## src/rtl/ps2_key_controller_if.sv

```systemverilog
// Bundle of the scan-code input strobe, the player key vectors and the
// press/release event stream between the PS/2 receiver and the game logic.
interface ps2_key_controller_if;
  logic       byte_valid;
  logic [7:0] byte_data;
  logic [4:0] p1_keys;
  logic [4:0] p2_keys;
  logic       evt_valid;
  logic       evt_ready;
  logic       evt_player;
  logic [2:0] evt_action;
  logic       evt_press;
  logic       overflow;

  modport master (
    output byte_valid, byte_data, evt_ready,
    input  p1_keys, p2_keys, evt_valid, evt_player, evt_action, evt_press, overflow
  );

  modport slave (
    input  byte_valid, byte_data, evt_ready,
    output p1_keys, p2_keys, evt_valid, evt_player, evt_action, evt_press, overflow
  );
endinterface

```

## src/rtl/ps2_key_controller.sv

```systemverilog
// Turns PS/2 scan-code bytes into two-player key state and a queue of
// press/release events, handling the E0/F0 prefixes and an idle timeout.
module ps2_key_controller #(
  parameter int FIFO_DEPTH     = 8,
  parameter int TIMEOUT_CYCLES = 100000
) (
  input logic                 clk,
  input logic                 reset,
  ps2_key_controller_if.slave bus
);

  localparam int PTR_W  = $clog2(FIFO_DEPTH) + 1;
  localparam int ADDR_W = PTR_W - 1;
  localparam int CNT_W  = $clog2(TIMEOUT_CYCLES + 1);
  localparam logic [CNT_W-1:0] TMO_LAST = CNT_W'(TIMEOUT_CYCLES - 1);

  localparam logic [7:0] CODE_EXT = 8'hE0;
  localparam logic [7:0] CODE_BRK = 8'hF0;

  typedef enum logic [1:0] {
    S_IDLE,
    S_EXT,
    S_BRK,
    S_EXT_BRK
  } state_t;

  state_t            r_state;
  state_t            w_nextState;
  logic              w_decode;
  logic              w_isExt;
  logic              w_isBrk;
  logic              w_tmoHit;
  logic [CNT_W-1:0]  r_tmoCnt;

  logic              w_mapped;
  logic              w_player;
  logic [2:0]        w_action;
  logic [4:0]        w_mask;
  logic              w_curBit;
  logic              w_press;
  logic              w_change;
  logic [4:0]        r_p1Keys;
  logic [4:0]        r_p2Keys;

  logic [4:0]        r_mem [FIFO_DEPTH];
  logic [PTR_W-1:0]  r_wrPtr;
  logic [PTR_W-1:0]  r_rdPtr;
  logic              w_empty;
  logic              w_full;
  logic              w_pop;
  logic              w_pushOk;
  logic              w_drop;
  logic [4:0]        w_entry;
  logic [4:0]        w_head;
  logic [4:0]        w_shown;
  logic [4:0]        r_lastHead;
  logic              r_overflow;

  assign w_tmoHit = (r_state != S_IDLE) && (r_tmoCnt == TMO_LAST);

  always_ff @(posedge clk) begin
    if (reset) r_state <= S_IDLE;
    else       r_state <= w_nextState;
  end

  always_comb begin
    w_nextState = r_state;
    w_decode    = 1'b0;
    w_isExt     = 1'b0;
    w_isBrk     = 1'b0;
    if (bus.byte_valid) begin
      unique case (r_state)
        S_IDLE: begin
          if (bus.byte_data == CODE_EXT)      w_nextState = S_EXT;
          else if (bus.byte_data == CODE_BRK) w_nextState = S_BRK;
          else                                w_decode    = 1'b1;
        end
        S_EXT: begin
          if (bus.byte_data == CODE_BRK)      w_nextState = S_EXT_BRK;
          else if (bus.byte_data != CODE_EXT) begin
            w_decode    = 1'b1;
            w_isExt     = 1'b1;
            w_nextState = S_IDLE;
          end
        end
        S_BRK: begin
          if (bus.byte_data == CODE_EXT)      w_nextState = S_EXT_BRK;
          else if (bus.byte_data != CODE_BRK) begin
            w_decode    = 1'b1;
            w_isBrk     = 1'b1;
            w_nextState = S_IDLE;
          end
        end
        S_EXT_BRK: begin
          if (bus.byte_data != CODE_EXT && bus.byte_data != CODE_BRK) begin
            w_decode    = 1'b1;
            w_isExt     = 1'b1;
            w_isBrk     = 1'b1;
            w_nextState = S_IDLE;
          end
        end
        default: w_nextState = S_IDLE;
      endcase
    end else if (w_tmoHit) begin
      w_nextState = S_IDLE;
    end
  end

  // An incoming byte always restarts the idle window, even on the expiry cycle.
  always_ff @(posedge clk) begin
    if (reset)
      r_tmoCnt <= '0;
    else if (bus.byte_valid || r_state == S_IDLE || w_tmoHit)
      r_tmoCnt <= '0;
    else
      r_tmoCnt <= r_tmoCnt + 1'b1;
  end

  always_comb begin
    w_mapped = 1'b0;
    w_player = w_isExt;
    w_action = 3'd0;
    if (!w_isExt) begin
      unique case (bus.byte_data)
        8'h1D:   begin w_mapped = 1'b1; w_action = 3'd0; end
        8'h1B:   begin w_mapped = 1'b1; w_action = 3'd1; end
        8'h1C:   begin w_mapped = 1'b1; w_action = 3'd2; end
        8'h23:   begin w_mapped = 1'b1; w_action = 3'd3; end
        8'h29:   begin w_mapped = 1'b1; w_action = 3'd4; end
        default: w_mapped = 1'b0;
      endcase
    end else begin
      unique case (bus.byte_data)
        8'h75:   begin w_mapped = 1'b1; w_action = 3'd0; end
        8'h72:   begin w_mapped = 1'b1; w_action = 3'd1; end
        8'h6B:   begin w_mapped = 1'b1; w_action = 3'd2; end
        8'h74:   begin w_mapped = 1'b1; w_action = 3'd3; end
        8'h14:   begin w_mapped = 1'b1; w_action = 3'd4; end
        default: w_mapped = 1'b0;
      endcase
    end
  end

  // Only real state changes become events; typematic repeats are filtered here.
  assign w_mask   = 5'b00001 << w_action;
  assign w_curBit = |((w_player ? r_p2Keys : r_p1Keys) & w_mask);
  assign w_press  = ~w_isBrk;
  assign w_change = w_decode && w_mapped && (w_curBit != w_press);

  always_ff @(posedge clk) begin
    if (reset) begin
      r_p1Keys <= '0;
      r_p2Keys <= '0;
    end else if (w_change) begin
      if (w_player) r_p2Keys <= w_press ? (r_p2Keys | w_mask) : (r_p2Keys & ~w_mask);
      else          r_p1Keys <= w_press ? (r_p1Keys | w_mask) : (r_p1Keys & ~w_mask);
    end
  end

  assign w_empty  = (r_wrPtr == r_rdPtr);
  assign w_full   = (r_wrPtr[ADDR_W-1:0] == r_rdPtr[ADDR_W-1:0]) &&
                    (r_wrPtr[PTR_W-1] != r_rdPtr[PTR_W-1]);
  assign w_pop    = !w_empty && bus.evt_ready;
  assign w_pushOk = w_change && (!w_full || w_pop);
  assign w_drop   = w_change && w_full && !w_pop;
  assign w_entry  = {w_player, w_action, w_press};
  assign w_head   = r_mem[r_rdPtr[ADDR_W-1:0]];

  always_ff @(posedge clk) begin
    if (w_pushOk) r_mem[r_wrPtr[ADDR_W-1:0]] <= w_entry;
  end

  always_ff @(posedge clk) begin
    if (reset) begin
      r_wrPtr    <= '0;
      r_rdPtr    <= '0;
      r_overflow <= 1'b0;
      r_lastHead <= '0;
    end else begin
      if (w_pushOk) r_wrPtr <= r_wrPtr + 1'b1;
      if (w_pop) begin
        r_rdPtr    <= r_rdPtr + 1'b1;
        r_lastHead <= w_head;
      end
      if (w_drop) r_overflow <= 1'b1;
    end
  end

  // When drained, the outputs keep showing the entry that was popped last.
  assign w_shown        = w_empty ? r_lastHead : w_head;
  assign bus.evt_valid  = !w_empty;
  assign bus.evt_player = w_shown[4];
  assign bus.evt_action = w_shown[3:1];
  assign bus.evt_press  = w_shown[0];
  assign bus.overflow   = r_overflow;
  assign bus.p1_keys    = r_p1Keys;
  assign bus.p2_keys    = r_p2Keys;

endmodule

```

## src/flat_wrapper.sv

```systemverilog
// flat-port wrapper written by rule: the top's interface ports become plain ports
module ps2_key_controller_flat 
#(
  parameter int FIFO_DEPTH     = 8,
  parameter int TIMEOUT_CYCLES = 100000
)
  (clk, reset, bus_byte_valid, bus_byte_data, bus_evt_ready, bus_p1_keys, bus_p2_keys, bus_evt_valid, bus_evt_player, bus_evt_action, bus_evt_press, bus_overflow);
  ps2_key_controller_if bus_i ();
  input logic clk;
  input logic reset;
  input wire logic [$bits(bus_i.byte_valid)-1:0] bus_byte_valid;
  input wire logic [$bits(bus_i.byte_data)-1:0] bus_byte_data;
  input wire logic [$bits(bus_i.evt_ready)-1:0] bus_evt_ready;
  output wire logic [$bits(bus_i.p1_keys)-1:0] bus_p1_keys;
  output wire logic [$bits(bus_i.p2_keys)-1:0] bus_p2_keys;
  output wire logic [$bits(bus_i.evt_valid)-1:0] bus_evt_valid;
  output wire logic [$bits(bus_i.evt_player)-1:0] bus_evt_player;
  output wire logic [$bits(bus_i.evt_action)-1:0] bus_evt_action;
  output wire logic [$bits(bus_i.evt_press)-1:0] bus_evt_press;
  output wire logic [$bits(bus_i.overflow)-1:0] bus_overflow;
  assign bus_i.byte_valid = bus_byte_valid;
  assign bus_i.byte_data = bus_byte_data;
  assign bus_i.evt_ready = bus_evt_ready;
  assign bus_p1_keys = bus_i.p1_keys;
  assign bus_p2_keys = bus_i.p2_keys;
  assign bus_evt_valid = bus_i.evt_valid;
  assign bus_evt_player = bus_i.evt_player;
  assign bus_evt_action = bus_i.evt_action;
  assign bus_evt_press = bus_i.evt_press;
  assign bus_overflow = bus_i.overflow;
  ps2_key_controller #(.FIFO_DEPTH(FIFO_DEPTH), .TIMEOUT_CYCLES(TIMEOUT_CYCLES)) u_core (.clk(clk), .reset(reset), .bus(bus_i));
endmodule
```

## config.mk

```make
export PLATFORM = ihp-sg13g2
export DESIGN_NAME = ps2_key_controller_flat
export DESIGN_NICKNAME = d
export VERILOG_FILES = /design/src/rtl/ps2_key_controller_if.sv /design/src/rtl/ps2_key_controller.sv /design/src/flat_wrapper.sv
export SDC_FILE = /design/constraint.sdc
export NUM_CORES = 1
export LEC_CHECK = 0
export ABC_AREA = 1
export CAP_MARGIN = 20
export CORE_ASPECT_RATIO = 0.8
export CORE_UTILIZATION = 30
export DETAILED_ROUTE_END_ITERATION = 10
export DONT_BUFFER_PORTS = 1
export PLACE_DENSITY = 0.52
export SLEW_MARGIN = 20
export SYNTH_ARGS = -nofsm -noshare
export SYNTH_HDL_FRONTEND = slang
export SYNTH_SLANG_ARGS = --single-unit
```

## constraint.sdc

```tcl
create_clock -name clk -period 1.85 [get_ports clk]
set_clock_uncertainty 0.05 [all_clocks]
set_input_delay 0.37 -clock clk [delete_from_list [all_inputs] [get_ports clk]]
set_output_delay 0.37 -clock clk [all_outputs]
set_load 0.02 [all_outputs]
```

Yosys cells after proc, flatten, opt, wreduce, memory -nomap -nowiden. Memory sizes are Yosys's and may differ from the RTL's. A register that Yosys moved wholly into a read port is not among the register bits. Cells that the tools add are included.

Flip-flop bits (word level): 43. RAM bits: 40. Output and inout bits: 17. Logic and storage cells: 109. Memories: 1.

Memories: u_core.r_mem (depth 8, bits a word 5, read ports 1, clocked after Yosys merged registers in 1, wr ports 1, RTL line ps2_key_controller.sv:45) `logic [4:0] r_mem [FIFO_DEPTH];`.

Add/subtract/negate cells: 3. Eq/ne operators: 26. Shift-type cells: 1. Muxes and demuxes: 37. Bitwise gates (word level): 8. Reduce and logical (&&, ||, !) cells: 25.

Operators with widths (count): $eq 8x5->1 const B (4); $eq 8x7->1 const B (4); $pmux 3 s4 (2); $mux 5 (4); $mux 2 (9); $add 17x1->17 const B (1); $eq 17x17->1 const B (1); $eq 8x6->1 const B (2); $eq 8x8->1 const B (2); $ne 8x8->1 const B (2); $and 5x5->5 (3); $mux 1 (15); $reduce_or 5->1 (3); $ne 4x2->1 const B (3); $or 5x5->5 (2); $logic_and 1x1->1 (9); $mux 3 (3); $add 4x1->4 const B (2); $pmux 2 s4 (1); $not 5->5 (1); $reduce_and 5->1 (1); $shl 1x3->5 const A (1); $eq 2x2->1 const B (2); $eq 4x4->1 (1); other kinds (13) (22).

Logic depth before layout (Yosys ltp). Gate-level depths: netlist (run 1).

Depth after elaboration: 14. Depth in mapped cells: 21. Depth with buffers taken out: 20.

Worst setup path after synthesis (run 1). Ideal clock, no wire load.

Kind: input to register. Start: in bus_byte_data[3]. End: mem u_core.r_mem[2][0]. Arrival time: 1.698 ns. Data required time: 1.680 ns. Path slack: -0.018 ns. Stages: 18. Path buffers: 4. Cells stage by stage: inv_2 nand2_1 nor2_1 nand2_2 nand3_1 buf_4 buf_8 nand2_2 nand2_2 nor3_2 nand2_2 nand3_1 nand3_1 buf_2 nor3_2 buf_2 nand4_1 nand2_1.

Longest elaborated chain between the ends: 14. Elaborated cells between the ends (all ways): 47.

RTL lines: start, declared (RTL line flat_wrapper.sv:12) `input wire logic [$bits(bus_i.byte_data)-1:0] bus_byte_data;`; $ne 8x8->1 (on tied branches) (RTL line ps2_key_controller.sv:80, ps2_key_controller.sv:95, ps2_key_controller.sv:88); $mux 1 / $logic_and 1x1->1 (equally long branches) (RTL line ps2_key_controller.sv:80, ps2_key_controller.sv:95); $mux 1 (on tied branches) (RTL line ps2_key_controller.sv:79, ps2_key_controller.sv:95); $pmux 1 s2 (RTL line ps2_key_controller.sv:72) `unique case (r_state)`; $mux 1 (RTL line ps2_key_controller.sv:71) `if (bus.byte_valid) begin`; $mux 3 (RTL line ps2_key_controller.sv:123) `if (!w_isExt) begin`; $shl 1x3->5 (RTL line ps2_key_controller.sv:145) `assign w_mask = 5'b00001 << w_action;`; $and 5x5->5 (RTL line ps2_key_controller.sv:146) `assign w_curBit = |((w_player ? r_p2Keys : r_p1Keys) & w_mask);`; $reduce_or 5->1 (RTL line ps2_key_controller.sv:146); $ne 1x1->1 (RTL line ps2_key_controller.sv:148) `assign w_change = w_decode && w_mapped && (w_curBit != w_press);`; $logic_and 1x1->1 (RTL line ps2_key_controller.sv:148); $logic_and 1x1->1 (RTL line ps2_key_controller.sv:164) `assign w_pushOk = w_change && (!w_full || w_pop);`; $mux 1 (RTL line ps2_key_controller.sv:170) `if (w_pushOk) r_mem[r_wrPtr[ADDR_W-1:0]] <= w_entry;`; $mux 1 (not written as such) (RTL line ps2_key_controller.sv:170); end, declared (RTL line ps2_key_controller.sv:45).

Parallel ways exist; a longest one is shown, timed or not.

Worst setup path in the final report (run 1).
Start: in bus_byte_data[3]. End: mem u_core.r_mem[1][4].

The elaborated chain is that of the path after synthesis.

==> results of run 1 <==
[synthesized netlist by cell type (6+ instances only)]
cell type	n	share of area
nand2_1	116	0.098
dfrbpq_1	86	0.49
nor2_1	67	0.057
inv_1	57	0.036
o21ai_1	54	0.057
nand3_1	43	0.046
a21oi_1	39	0.041
nor3_1	27	0.029
nand2b_1	20	0.021
nand2_2	18	0.023
buf_1	17	0.014
nand4_1	11	0.014
nor2_2	10	0.013
buf_2	8	0.0085
nor2b_1	6	0.0064
[power by group]
| part | switching, W | internal [W] | total (W) |
|---|---|---|---|
| Combinational | 0.0000764 | 0.0000303 | 0.000107 |
| Sequential | 0.00000537 | 0.00253 | 0.00254 |
| Clock | 0.000609 | 0.00131 | 0.00192 |
[worst max path at each step]
| stage | start | endpoint | slack, ps | cells after the start |
|---|---|---|---|---|
| finish | bus_byte_data[3] | u_core.r_mem[1][4] | 50 | 21 |
| global route | u_core.r_state[0] | u_core.r_mem[1][2] | -60 | 17 |
| detailed placement | bus_byte_data[3] | u_core.r_mem[1][1] | -280 | 21 |
| floorplan | bus_byte_data[3] | u_core.r_mem[2][0] | -3 | 18 |
| CTS | u_core.r_state[0] | u_core.r_mem[3][2] | 4 | 17 |
| global placement | bus_byte_data[3] | u_core.r_mem[6][2] | -220 | 17 |
[metrics by stage]
stage | hold WS (ps) | setup WS [ps] | std cells | total power [W]
after floorplan | 196 | -2.94 | 692 | 0.00263
after global placement | 205 | -218 | 755 | 0.00266
after detailed placement | 218 | -281 | 755 | 0.00266
after CTS | 60.1 | 4.00 | 783 | 0.00460
after global routing | 52.9 | -60.4 | 796 | 0.00469
final | 78.2 | 53.1 | 796 | 0.00456
[state kept, by name, indices dropped and copies added (netlist names), named ones only]
register / flops
u_core.r_rdPtr: 4
u_core.bus.p1_keys: 5
u_core.bus.overflow: 1
u_core.r_mem: 40
u_core.r_tmoCnt: 17
u_core.r_wrPtr: 4
u_core.r_lastHead: 5
u_core.r_state: 2
u_core.bus.p2_keys: 5
[kinds of logic (layout without fill, tap and decap cells)]
group           after synthesis  count (layout)
flops                        86              86
buf+inv                      89             193
other cells                   1              86
compound gates               97              97
xor+xnor                      5               5
simple gates                329             329
[layout by cell type (no fill, tap or decap), types with 4 or more instances in the layout]
cell	netlist	final
nand2_2	18	35
inv_1	57	65
buf_1	17	77
a21oi_1	39	34
buf_16	0	18
a21oi_2	0	5
nor2_2	10	15
nor2b_2	1	4
nand2b_1	20	20
nor2_1	67	62
tiehi	1	86
dfrbpq_1	86	85
nand3_1	43	43
nand4_1	11	11
o21ai_1	54	54
nor3_2	4	4
buf_2	8	14
nor3_1	27	27
buf_4	4	4
nand2_1	116	99
buf_8	1	11
[routing by layer]
metal / GRT usage / vias to the layer above / part of all wire
Metal4: 0 / 0 / 0.015
Metal5: 0 / - / 0
Metal3: 0.0972 / 58 / 0.48
Metal2: 0.129 / 1869 / 0.51
Metal1: - / 2321 / -
[final cells by class]
class,instances,area [sq um],share of cell area
Clock buffer,17,749,0.0686
Clock inverter,10,54.4,0.00499
Inverter,59,343,0.0314
Multi-Input combinational cell,431,3860,0.354
Sequential cell,86,4210,0.386
Tie cell,86,624,0.0572
Timing Repair Buffer,107,1070,0.0980
[repair_timing]
action | CTS | global route
cloned | 0 | 0
gates resized for setup | 0 | 53
endpoints found under the setup margin | 19 | 61
pin swaps | 2 | 11
setup buffers | 1 | 13
==> results by stage, run 1 <==
Floorplan:
- The placeable core region is 27,800 sq um.
- Measured along the x axis, the die boundary spans 224 um.
- The number of primary I/O pins is 29.
- The height of the die is 186 um.
- In this run the core area contains 39 standard-cell rows.
- The initial utilization of the core area, before any placement, comes to 0.308.
- The flow inserted 0 tap cells.
- The die outline area is 41,700 sq um.

Finish:
- The final cell utilization of the core is 0.393.
- The number of nets in the layout is 800.
- Fill cells in the final layout number 1,793.
- After routing the design area is 10,900 sq um.
- The area growth from synthesis to layout is 27.4%.
- In the final layout, the share of cells above drive strength 1 is 0.146.
- The antenna diode instance count is 0.

Routing:
- The number of nets with antenna violations after routing is 0.
- Before antenna repair, the detailed router went through 4 iterations.
- After detailed routing, the number of vias per cell comes to 5.34.
- The number of vias in the routed layout is 4,248.
- Detailed routing placed a total of 254 um of wire on Metal4.
- In the routed design, unresolved DRC markers number 0.
- For this block, wires on Metal2 add up to 8.45 mm.
- Wires add up to 16.6 mm.
- The detailed router finished its first iteration with 228 violations.
- Dividing the detail-routed wire length by the instance count gives 20.9 um.
- In the detailed route, the total length drawn on Metal3 is 7.91 mm.

Critical path:
- Counting cells, the worst reg-to-reg path comes to 17.
- The capture instance of the worst register-to-register path is u_core.r_mem[1][4].
- The worst setup path is launched from an input pin.
- Counting stages on the worst path, the most repeated cell is nand2_1.
- Data on the critical path arrives at its endpoint at 1910 ps.
- The worst setup path is captured at a register.
- The required arrival time at the worst endpoint is 1960 ps.
- The delay of the slowest cell on the worst path is 170 ps.
- The largest fanout on the critical path is 5.
- The count of buffering cells on the critical path with inverters included is 6.
- The setup slack of the worst register-to-register path is 60 ps.
- The top cell family by delay on the critical path is simple AND/OR/NAND/NOR gates.
- Walking the worst path, the cells encountered are inv_8 -> buf_1 -> nor2_1 -> nand2_1 -> nor2_1 -> nor2_1 -> inv_1 -> nand2_2 -> nand2_2 -> nand3_1 -> nand2_1 -> nor2_2 -> nand2_1 -> nand2_1 -> nand3_1 -> buf_2 -> nor3_2 -> nand2_2 -> buf_8 -> buf_8 -> o21ai_1.
- The cell type of the slowest stage on the worst timing path is nor3_2.
- The critical path is of the in -> reg type.
- The worst reg2reg path startpoint is u_core.r_state[0].

Timing:
- Setup repair after global routing could not meet its margin everywhere.
- The actual transition at the worst max-transition pin is 300 ps.
- The setup violation total in the final timing report is 0.
- The remaining max-slew budget at the tightest pin is 0.880.
- Summed over all failing endpoints, the final setup total negative slack is 0 ps.
- The max-fanout violation count is 1.
- The total count of max-transition violations in the final report was 0.
- In the finished design, the share of the clock period the worst path needs comes to 0.971.
- Subtracting the final worst setup slack from the clock period gives 1800 ps.
- The hold violation total from the final report was 0.
- For this run, the top clock speed supported by timing is 557 MHz.

Synth:
- The multiplexer fraction of the synthesized cell area is 0.
- The mean cell area of the mapped netlist is 14.1 sq um.
- The synthesized-area fraction occupied by ao, oa, aoi and oai cells came to 0.104.
- The warning count from the yosys run is 1.
- The cell area that synthesis handed to floorplanning was 8570 sq um.
- The combinational family with the most area after synthesis is simple AND/OR/NAND/NOR gates.
- In the synthesized netlist the dominant register cell turns out to be dfrbpq_1.
- Of the total synthesized cell area, the portion taken by XOR and XNOR cells is 0.00847.
- The synthesized design contains 86 register bits.
- In this run, distinct cell masters in the synthesized netlist total 30.
- The synthesized instance count is 607.
- For this run, the register share of the synthesized area comes to 0.492.
- The share of synthesized cell area in and, or, nand and nor gates is 0.324.

Power and ir drop:
- The leakage component of the power is 1100 nW.
- The ratio of total power to cell area is 418 nW/um^2.
- IR analysis of the VDD net gives a maximum drop of 59.4 mV.

Clocking:
- The maximum clock insertion buffer count is 2.
- The H-tree was split into 4 levels.
- The clock tree from TritonCTS is done.
- The number of clock sinks is 86.
- The later pin in the worst-skew pair is clocked with a latency of 290 ps.
- The buffer cell driving the clock tree root is buf_8.
- The number of hold buffers added after CTS was 0.
- The TritonCTS buffer count is 17.
- The clock-pin slew of the registers on the worst-case setup and hold paths is 30 ps.

Hold path:
- The type of the most critical hold path is in -> reg.
- The path with the worst hold slack has its endpoint at u_core.r_state[0].
- The startpoint identified for the worst hold timing path is reset.
- The instance count along the most critical hold path is 1.

GRT:
- The pin count of the biggest net entering global routing is 17.
- Across every metal layer, demand over resource in global routing totals 0.0557.
- The initial antenna violation count was 0.
- The via count of the first global-routing pass is 4,397.
- For this run the aggregate overflow at the end of global routing stands at 0.
- The wire length of the first global-routing pass is 26.6 mm.

Placed design:
- Routability-driven placement finished with a final weighted congestion of 0.493.
- Detailed placement finished with a half-perimeter wire length of 12.8 mm.
- The total placed instance area is 9720 sq um.
- The count of buffers from port buffering is 0.

Flow run:
- Across the run, the number of max-cap violations was 0.

Outcome:
- The checks that failed: max-fanout violations.
- The flow ran to the end, but the final reports show violations.
No activity file was read; power rests on OpenSTA's default activity.
==> run 2, diff against run 1 <==
--- a/config.mk
+++ b/config.mk
@@ -8,6 +8,7 @@
 export ABC_AREA = 1
 export CAP_MARGIN = 20
 export CORE_ASPECT_RATIO = 0.8
+export CORE_MARGIN = 20
 export CORE_UTILIZATION = 30
 export DETAILED_ROUTE_END_ITERATION = 10
 export DONT_BUFFER_PORTS = 1
==> results by stage, run 2 (synthesis gave the netlist of run 1 again) <==
Outcome:
- The run finished, with violations left.
- The final reports fail on max-fanout violations.

Power and ir drop:
- The leakage component of the power is 1090 nW.
- Of the total power, registers draw 0.556.
- The switching part of the total power is 0.152.
- The share of total power dissipated in combinational logic is 0.024.
- The clock share of power is 0.420.
- The analysis attributes to net switching a power of 0.000695 W.
- The internal power component is 0.00387 W.
- The ratio of total power to cell area is 409 nW/um^2.
- IR analysis of the VDD net gives a maximum drop of 6.10 mV.

Clocking:
- The TritonCTS buffer count is 17.
- The tree built by TritonCTS fans out to 86 sinks.
- The depth of the CTS H-tree is 4.
- After clock tree synthesis, the clock-pin slew on the worst setup and hold paths is 30 ps.
- TritonCTS built the clock tree.
- The tree is rooted in a buf_8.
- The maximum clock insertion buffer count is 2.
- The clock latency reported for the late side of the worst-skew pair is 300 ps.

GRT:
- The via count of the first global-routing pass is 4,376.
- The initial antenna violation count is 0.
- In the global route stage, overall resource usage came out at 0.0527.
- The pin count of the biggest net entering global routing is 17.
- The aggregate global routing overflow is 0.
- The first global-routing pass estimated 26.7 mm of wire.

Timing:
- Headroom to the max-slew limit came out at 0.881.
- The final critical path time including I/O delays and setup is 1810 ps.
- For the final routed database, the setup TNS stands at 0 ps.
- The worst hold-check slack is 83.2 ps.
- Of the available clock period, the critical path in the final layout requires 0.977.
- Timing would allow up to 553 MHz.
- The setup violation total in the final timing report is 0.
- The max-fanout violation count is 1.
- The final worst-path setup slack is 43.1 ps.
- Setup repair after global routing could not meet its margin everywhere.
- For the pin with the worst max-slew slack, the measured transition is 298 ps.
- The hold violation total from the final report came to 0.
- The total count of max-transition violations in the final report is 0.

Placed design:
- The wire-length estimate of the detail-placed layout is 13.1 mm.
- In this run the tool buffered the top-level ports with 0 buffer cells.
- The weighted congestion at the end of routability-driven global placement is 0.503.
- The worst setup timing slack at the placement stage is -329 ps.

Routing:
- The number of design rule violations left after detail routing is 0.
- The routed length per instance is 21.2 um.
- The count of nets left with antenna violations once routing finished came out at 0.
- The DRC violation total after the first TritonRoute iteration is 214.
- The final route contains 4,389 vias.
- Before antenna repair, the detailed router went through 4 iterations.
- Using the TritonRoute via totals, the vias-per-cell ratio works out to 5.39.
- Summed over all layers, the routed wires come to 17.3 mm.

Finish:
- Leaving out fill and tap cells, the most frequent cell in the layout is buf_1.
- The filler cell count in the final layout is 1,768.
- The library cells used most frequently in the layout, excluding fill and tap cells, are 98 x buf_1, 90 x nand2_1, 86 x tiehi, 85 x dfrbpq_1, 65 x inv_1.
- In the final layout, the share of cells above drive strength 1 is 0.162.
- The number of nets in the layout is 819.
- The repair_antennas step left the layout with diodes totalling 0.
- The area growth from synthesis to layout is 30.3%.
- The register with the most flip-flops in the layout has 40 of them.

Critical path:
- The critical path is of the reg -> out type.
- The capture instance of the worst register-to-register path is u_core.r_mem[2][2].
- The critical path starts at u_core.r_wrPtr[0].
- The worst reg2reg path startpoint is u_core.r_state[0].
- STA puts the critical path data arrival time at 1390 ps.
- Following the worst setup path forward leads to its endpoint at bus_evt_action[2].
- At the worst endpoint, the required time is 1430 ps.
- In this run the worst path has a maximum fanout of 8.
- The nature of the critical path startpoint is a register.
- Measured in cells, the most critical reg-to-reg path has a length of 18.
- Across all register-to-register paths, the minimum setup slack is 50 ps.
- The endpoint class of the critical path is an output pin.

Floorplan:
- The x dimension of the die is 229 um.
- For this configuration, the core starts out at a cell density of 0.308.
- The core region is 27,800 sq um.
- The floorplan has 39 rows.
- The number of primary I/O pins is 29.
- The number of well-tap cells placed is 0.
- The die outline area is 43,800 sq um.
- The floorplan step set the die height to 191 um.

Flow run:
- Max-cap violations in this run came to 0.

Hold path:
- The worst hold path belongs to the class in -> reg.
==> run 2: cell types whose count changed in the layout (fill, tap and decap cells not counted), moves of 6 or more <==
cell | previous run | this run
buf_1 | 77 | 98
nand2_1 | 99 | 90
nand2_2 | 35 | 44
buf_2 | 14 | 8
nor2_1 | 62 | 56
nor2_2 | 15 | 21
==> run 2: worst min-delay path by stage <==
stage                  startpoint               endpoint  slack (ps)  cells past startpoint
6_report                    reset      u_core.r_state[0]          80                      1
3_3_place_gp   u_core.r_tmoCnt[0]     u_core.r_tmoCnt[0]         210                      1
5_1_grt                     reset      u_core.r_state[0]          60                      1
4_1_cts                     reset  u_core.bus.p1_keys[0]          70                      1
3_5_place_dp   u_core.r_tmoCnt[0]     u_core.r_tmoCnt[0]         220                      1
2_1_floorplan  u_core.r_tmoCnt[0]     u_core.r_tmoCnt[0]         200                      1
==> run 2: stage by stage <==
step | total power (W) | instance area, sq um | instances | util
6_report | 0.00457 | 11200 | 815 | 0.401
5_1_grt | 0.00469 | 11200 | 815 | 0.401
4_1_cts | 0.00460 | 10700 | 799 | 0.384
3_5_place_dp | 0.00266 | 9720 | 752 | 0.349
2_1_floorplan | 0.00263 | 9220 | 692 | -
3_3_place_gp | 0.00266 | 9720 | 752 | 0.349
==> run 2: worst max-delay path: stages, from the launching register on <==
cell,delay [ps]
dfrbpq_1,250
xnor2_1,120
nand3_1,110
nor2_1,140
inv_2,120
buf_2,150
nor2_1,90
a21oi_1,110
==> run 2: layout make-up <==
cell class | count | area [sq um] | share of cell area
repair buffers | 126 | 1240 | 0.111
tie cells | 86 | 624 | 0.0559
multi-input cells | 431 | 3940 | 0.353
clock buffers | 17 | 749 | 0.0671
clock inverters | 10 | 54.4 | 0.00488
flip-flops and latches | 86 | 4210 | 0.378
inverters | 59 | 343 | 0.0307
==> run 2: timing repair <==
action / 4_1_cts / 5_1_grt
gates cloned: 0 / 0
resized for setup: 2 / 69
hold buffers: 0 / 0
pin swaps: 4 / 25
setup buffers: 20 / 23
setup endpoints to repair: 28 / 60
==> run 2: metal layers <==
layer	GRT usage	vias up	wire length [um]
Metal2	0.118	1942	8730
Metal1	-	2363	-
Metal4	0.00101	0	468
Metal5	0	-	0
Metal3	0.0940	84	8090
==> run 2: power by group through the flow <==
| stage | registers (W) | logic (W) | clock network [W] |
|---|---|---|---|
| finish | 0.00254 | 0.000110 | 0.00192 |
| floorplan | 0.00256 | 0.0000751 | 0 |
| global route | 0.00254 | 0.000123 | 0.00203 |
| global placement | 0.00256 | 0.0000987 | 0 |
| CTS | 0.00254 | 0.000101 | 0.00196 |
| detailed placement | 0.00256 | 0.000101 | 0 |
==> run 3, diff against run 2 <==
==> constraint.sdc (replaced) <==
create_clock -name clk -period 1.6 [get_ports clk]
set_clock_uncertainty 0.05 [all_clocks]
set_input_delay 0.32 -clock clk [delete_from_list [all_inputs] [get_ports clk]]
set_output_delay 0.32 -clock clk [all_outputs]
set_load 0.02 [all_outputs]
==> results by stage, run 3 (synthesis gave the netlist of run 1 again) <==
Critical path:
- The setup path with the least slack is of type reg -> reg.
- The endpoint class of the critical path is a register.
- The required arrival time at the worst endpoint is 1730 ps.
- Broken down by cell family, the worst path's largest delay share belongs to simple AND/OR/NAND/NOR gates.
- The critical path contains buffers and inverters numbering 6 combined.
- STA puts the critical path data arrival time at 1970 ps.
- The nature of the critical path startpoint is a register.
- Among all stages on the critical path, the largest delay is contributed by dfrbpq_2.
- In this design, the stage delay of the slowest critical-path cell is 200 ps.
- Along the worst path, the maximum fanout reaches 5.
- Traced cell by cell, the critical path runs through inv_2 -> nor3_2 -> buf_1 -> nand2_1 -> nand2_2 -> nand3_1 -> nand2_2 -> nor2_2 -> nand3_1 -> nand3_1 -> buf_2 -> nor3_2 -> buf_2 -> buf_1 -> nand3_1 -> buf_4 -> nand2_2 -> nand2_2.

Floorplan:
- The height of the die is 191 um.
- The flow inserted 0 tap cells.
- The number of primary I/O pins is 29.
- For this configuration, the core starts out at a cell density of 0.308.
- After floorplanning, the core was divided into 39 placement rows.
- The placeable core region is 27,800 sq um.
- The die covers 43,800 sq um.
- The x dimension of the die is 229 um.

Placed design:
- The count of buffers from port buffering is 0.
- The weighted congestion at the end of routability-driven global placement is 0.497.
- The half-perimeter wire length of the detailed placement result is 12.9 mm.
- The worst setup timing slack at the placement stage is -535 ps.

Timing:
- The worst hold-check slack is 21.3 ps.
- The smallest clock period supported by the final layout is computed as 1840 ps.
- Setup repair after global routing could not meet its margin everywhere.
- The hold violation total from the final report was 0.
- Setup slack on the critical path of the routed design comes to -242 ps.
- The setup violation total in the final timing report is 55.
- The achievable frequency is 543 MHz.
- The max-fanout violation count was 1.
- The setup TNS is -10,050 ps.
- The total count of max-transition violations in the final report is 0.
- The actual transition at the worst max-transition pin is 270 ps.
- The worst pin sits at a relative slew slack of 0.892.
- Of the available clock period, the critical path in the final layout requires 1.15.

Outcome:
- The checks that failed: max-fanout violations, negative setup slack.
- The run finished, with violations left.

Clocking:
- The clock tree from TritonCTS is done.
- The maximum clock insertion buffer count is 2.
- The clock-pin slew of the registers on the worst-case setup and hold paths is 30 ps.
- CTS saw 86 sinks.
- The depth of the CTS H-tree is 4.
- The TritonCTS buffer count is 17.
- The clock latency reported for the late side of the worst-skew pair is 300 ps.
- The tree is rooted in a buf_8.

Power and ir drop:
- For this design the ratio of total power to cell area is 463 nW/um^2.
- The worst voltage drop across the vdd grid is 5.73 mV.
- For this design the static power due to leakage is 1070 nW.

GRT:
- The pin count of the biggest net entering global routing is 17.
- The wire length of the first global-routing pass is 26.8 mm.
- The global routing usage summed across all routing layers is 0.0531.
- The initial antenna violation count is 0.
- The aggregate global routing overflow is 0.
- The via count of the first global-routing pass came to 4,478.

Routing:
- The routed length per instance is 20.4 um.
- The length of routed Metal3 wiring is 7.67 mm.
- The wire length on Metal4 is 341 um.
- In this run the remaining antenna-violating nets after routing total 0.
- The final wirelength is 17.0 mm.
- In the routed design, unresolved DRC markers number 0.
- The first routing iteration left 149 violations.
- The wire length on Metal2 is 8.98 mm.
- The detailed-router iteration count before antenna repair is 4.
- The post-detailed-route via-to-cell ratio is 5.18.
- The number of vias in the routed layout is 4,328.

Hold path:
- The type of the most critical hold path is in -> reg.

Flow run:
- The number of max-cap violations is 0.

Finish:
- The library cell used most frequently in the layout, excluding fill and tap cells, is buf_1.
- The final cell utilization of the core is 0.412.
- The register with the most flip-flops in the layout has 40 of them.
- The share of final-layout standard cells stronger than drive strength 1 is 0.222.
- In the layout the commonest cells are 100 x buf_1, 86 x tiehi, 76 x dfrbpq_1, 73 x nand2_1, 61 x nand2_2.
- The number of nets in the layout is 840.
- The area growth from synthesis to layout is 33.8%.
- 0 antenna diodes ended up in the layout.
run 3: cell types whose count changed in the layout (fill, tap and decap cells not counted), moves of 2 or more:
cell,delta
buf_1,+2
buf_16,-2
buf_2,+16
buf_8,+5
dfrbpq_1,-9
dfrbpq_2,+9
inv_1,-6
inv_2,+4
inv_4,+2
nand2_1,-17
nand2_2,+17
run 3: repair_timing:
| action | in CTS | in global routing |
|---|---|---|
| hold buffers | 0 | 0 |
| setup endpoints to repair | 61 | 63 |
| pin swaps | 23 | 24 |
| gates resized for setup | 63 | 63 |
| setup buffers | 33 | 22 |
run 3: area by class of cell:
| cell class | count | area, sq um |
|---|---|---|
| flip-flops and latches | 86 | 4230 |
| clock buffers | 17 | 749 |
| clock inverters | 10 | 54.4 |
| tie cells | 86 | 624 |
| fillers | 1791 | 16300 |
| inverters | 59 | 361 |
| repair buffers | 147 | 1420 |
| multi-input cells | 431 | 4020 |
run 3: metal layers:
metal / track usage / part of all wire
Metal5: 0 / 0.0014
Metal4: 0.00201 / 0.020
Metal3: 0.0895 / 0.45
Metal2: 0.125 / 0.53
run 3: stage by stage:
step                      instance area (sq um)  power, W  std cells
after detailed placement                   9810   0.00308        766
final                                     11500   0.00530        836
after global placement                     9810   0.00308        766
after floorplan                            9260   0.00305        692
after CTS                                 11000   0.00533        816
after global routing                      11500   0.00546        836
run 3: final timing paths:
| check | start | end | slack [ps] | cells past startpoint |
|---|---|---|---|---|
| worst min register to register | u_core.r_mem[4][1] | u_core.r_mem[4][1] | 240 | 2 |
| worst max register to register | u_core.r_state[0] | u_core.r_mem[2][3] | -240 | 18 |
| worst max-delay path | u_core.r_state[0] | u_core.r_mem[2][3] | -240 | 18 |
| worst min-delay path | reset | u_core.bus.p1_keys[0] | 20 | 1 |
run 3: where the power goes:
group,internal (W),switching (W)
Combinational,0.0000488,0.0000928
Clock,0.00151,0.000711
Sequential,0.00293,0.00000530
Total,0.00449,0.000809
run 3: worst register-to-register path, stage delays in order (launching register included):
cell and delay, ps:
dfrbpq_2 200, inv_2 40, nor3_2 160, buf_1 120, nand2_1 60, nand2_2 60
nand3_1 100, nand2_2 60, nor2_2 50, nand3_1 40, nand3_1 120, buf_2 120
nor3_2 100, buf_2 120, buf_1 70, nand3_1 70, buf_4 110, nand2_2 40
nand2_2 40
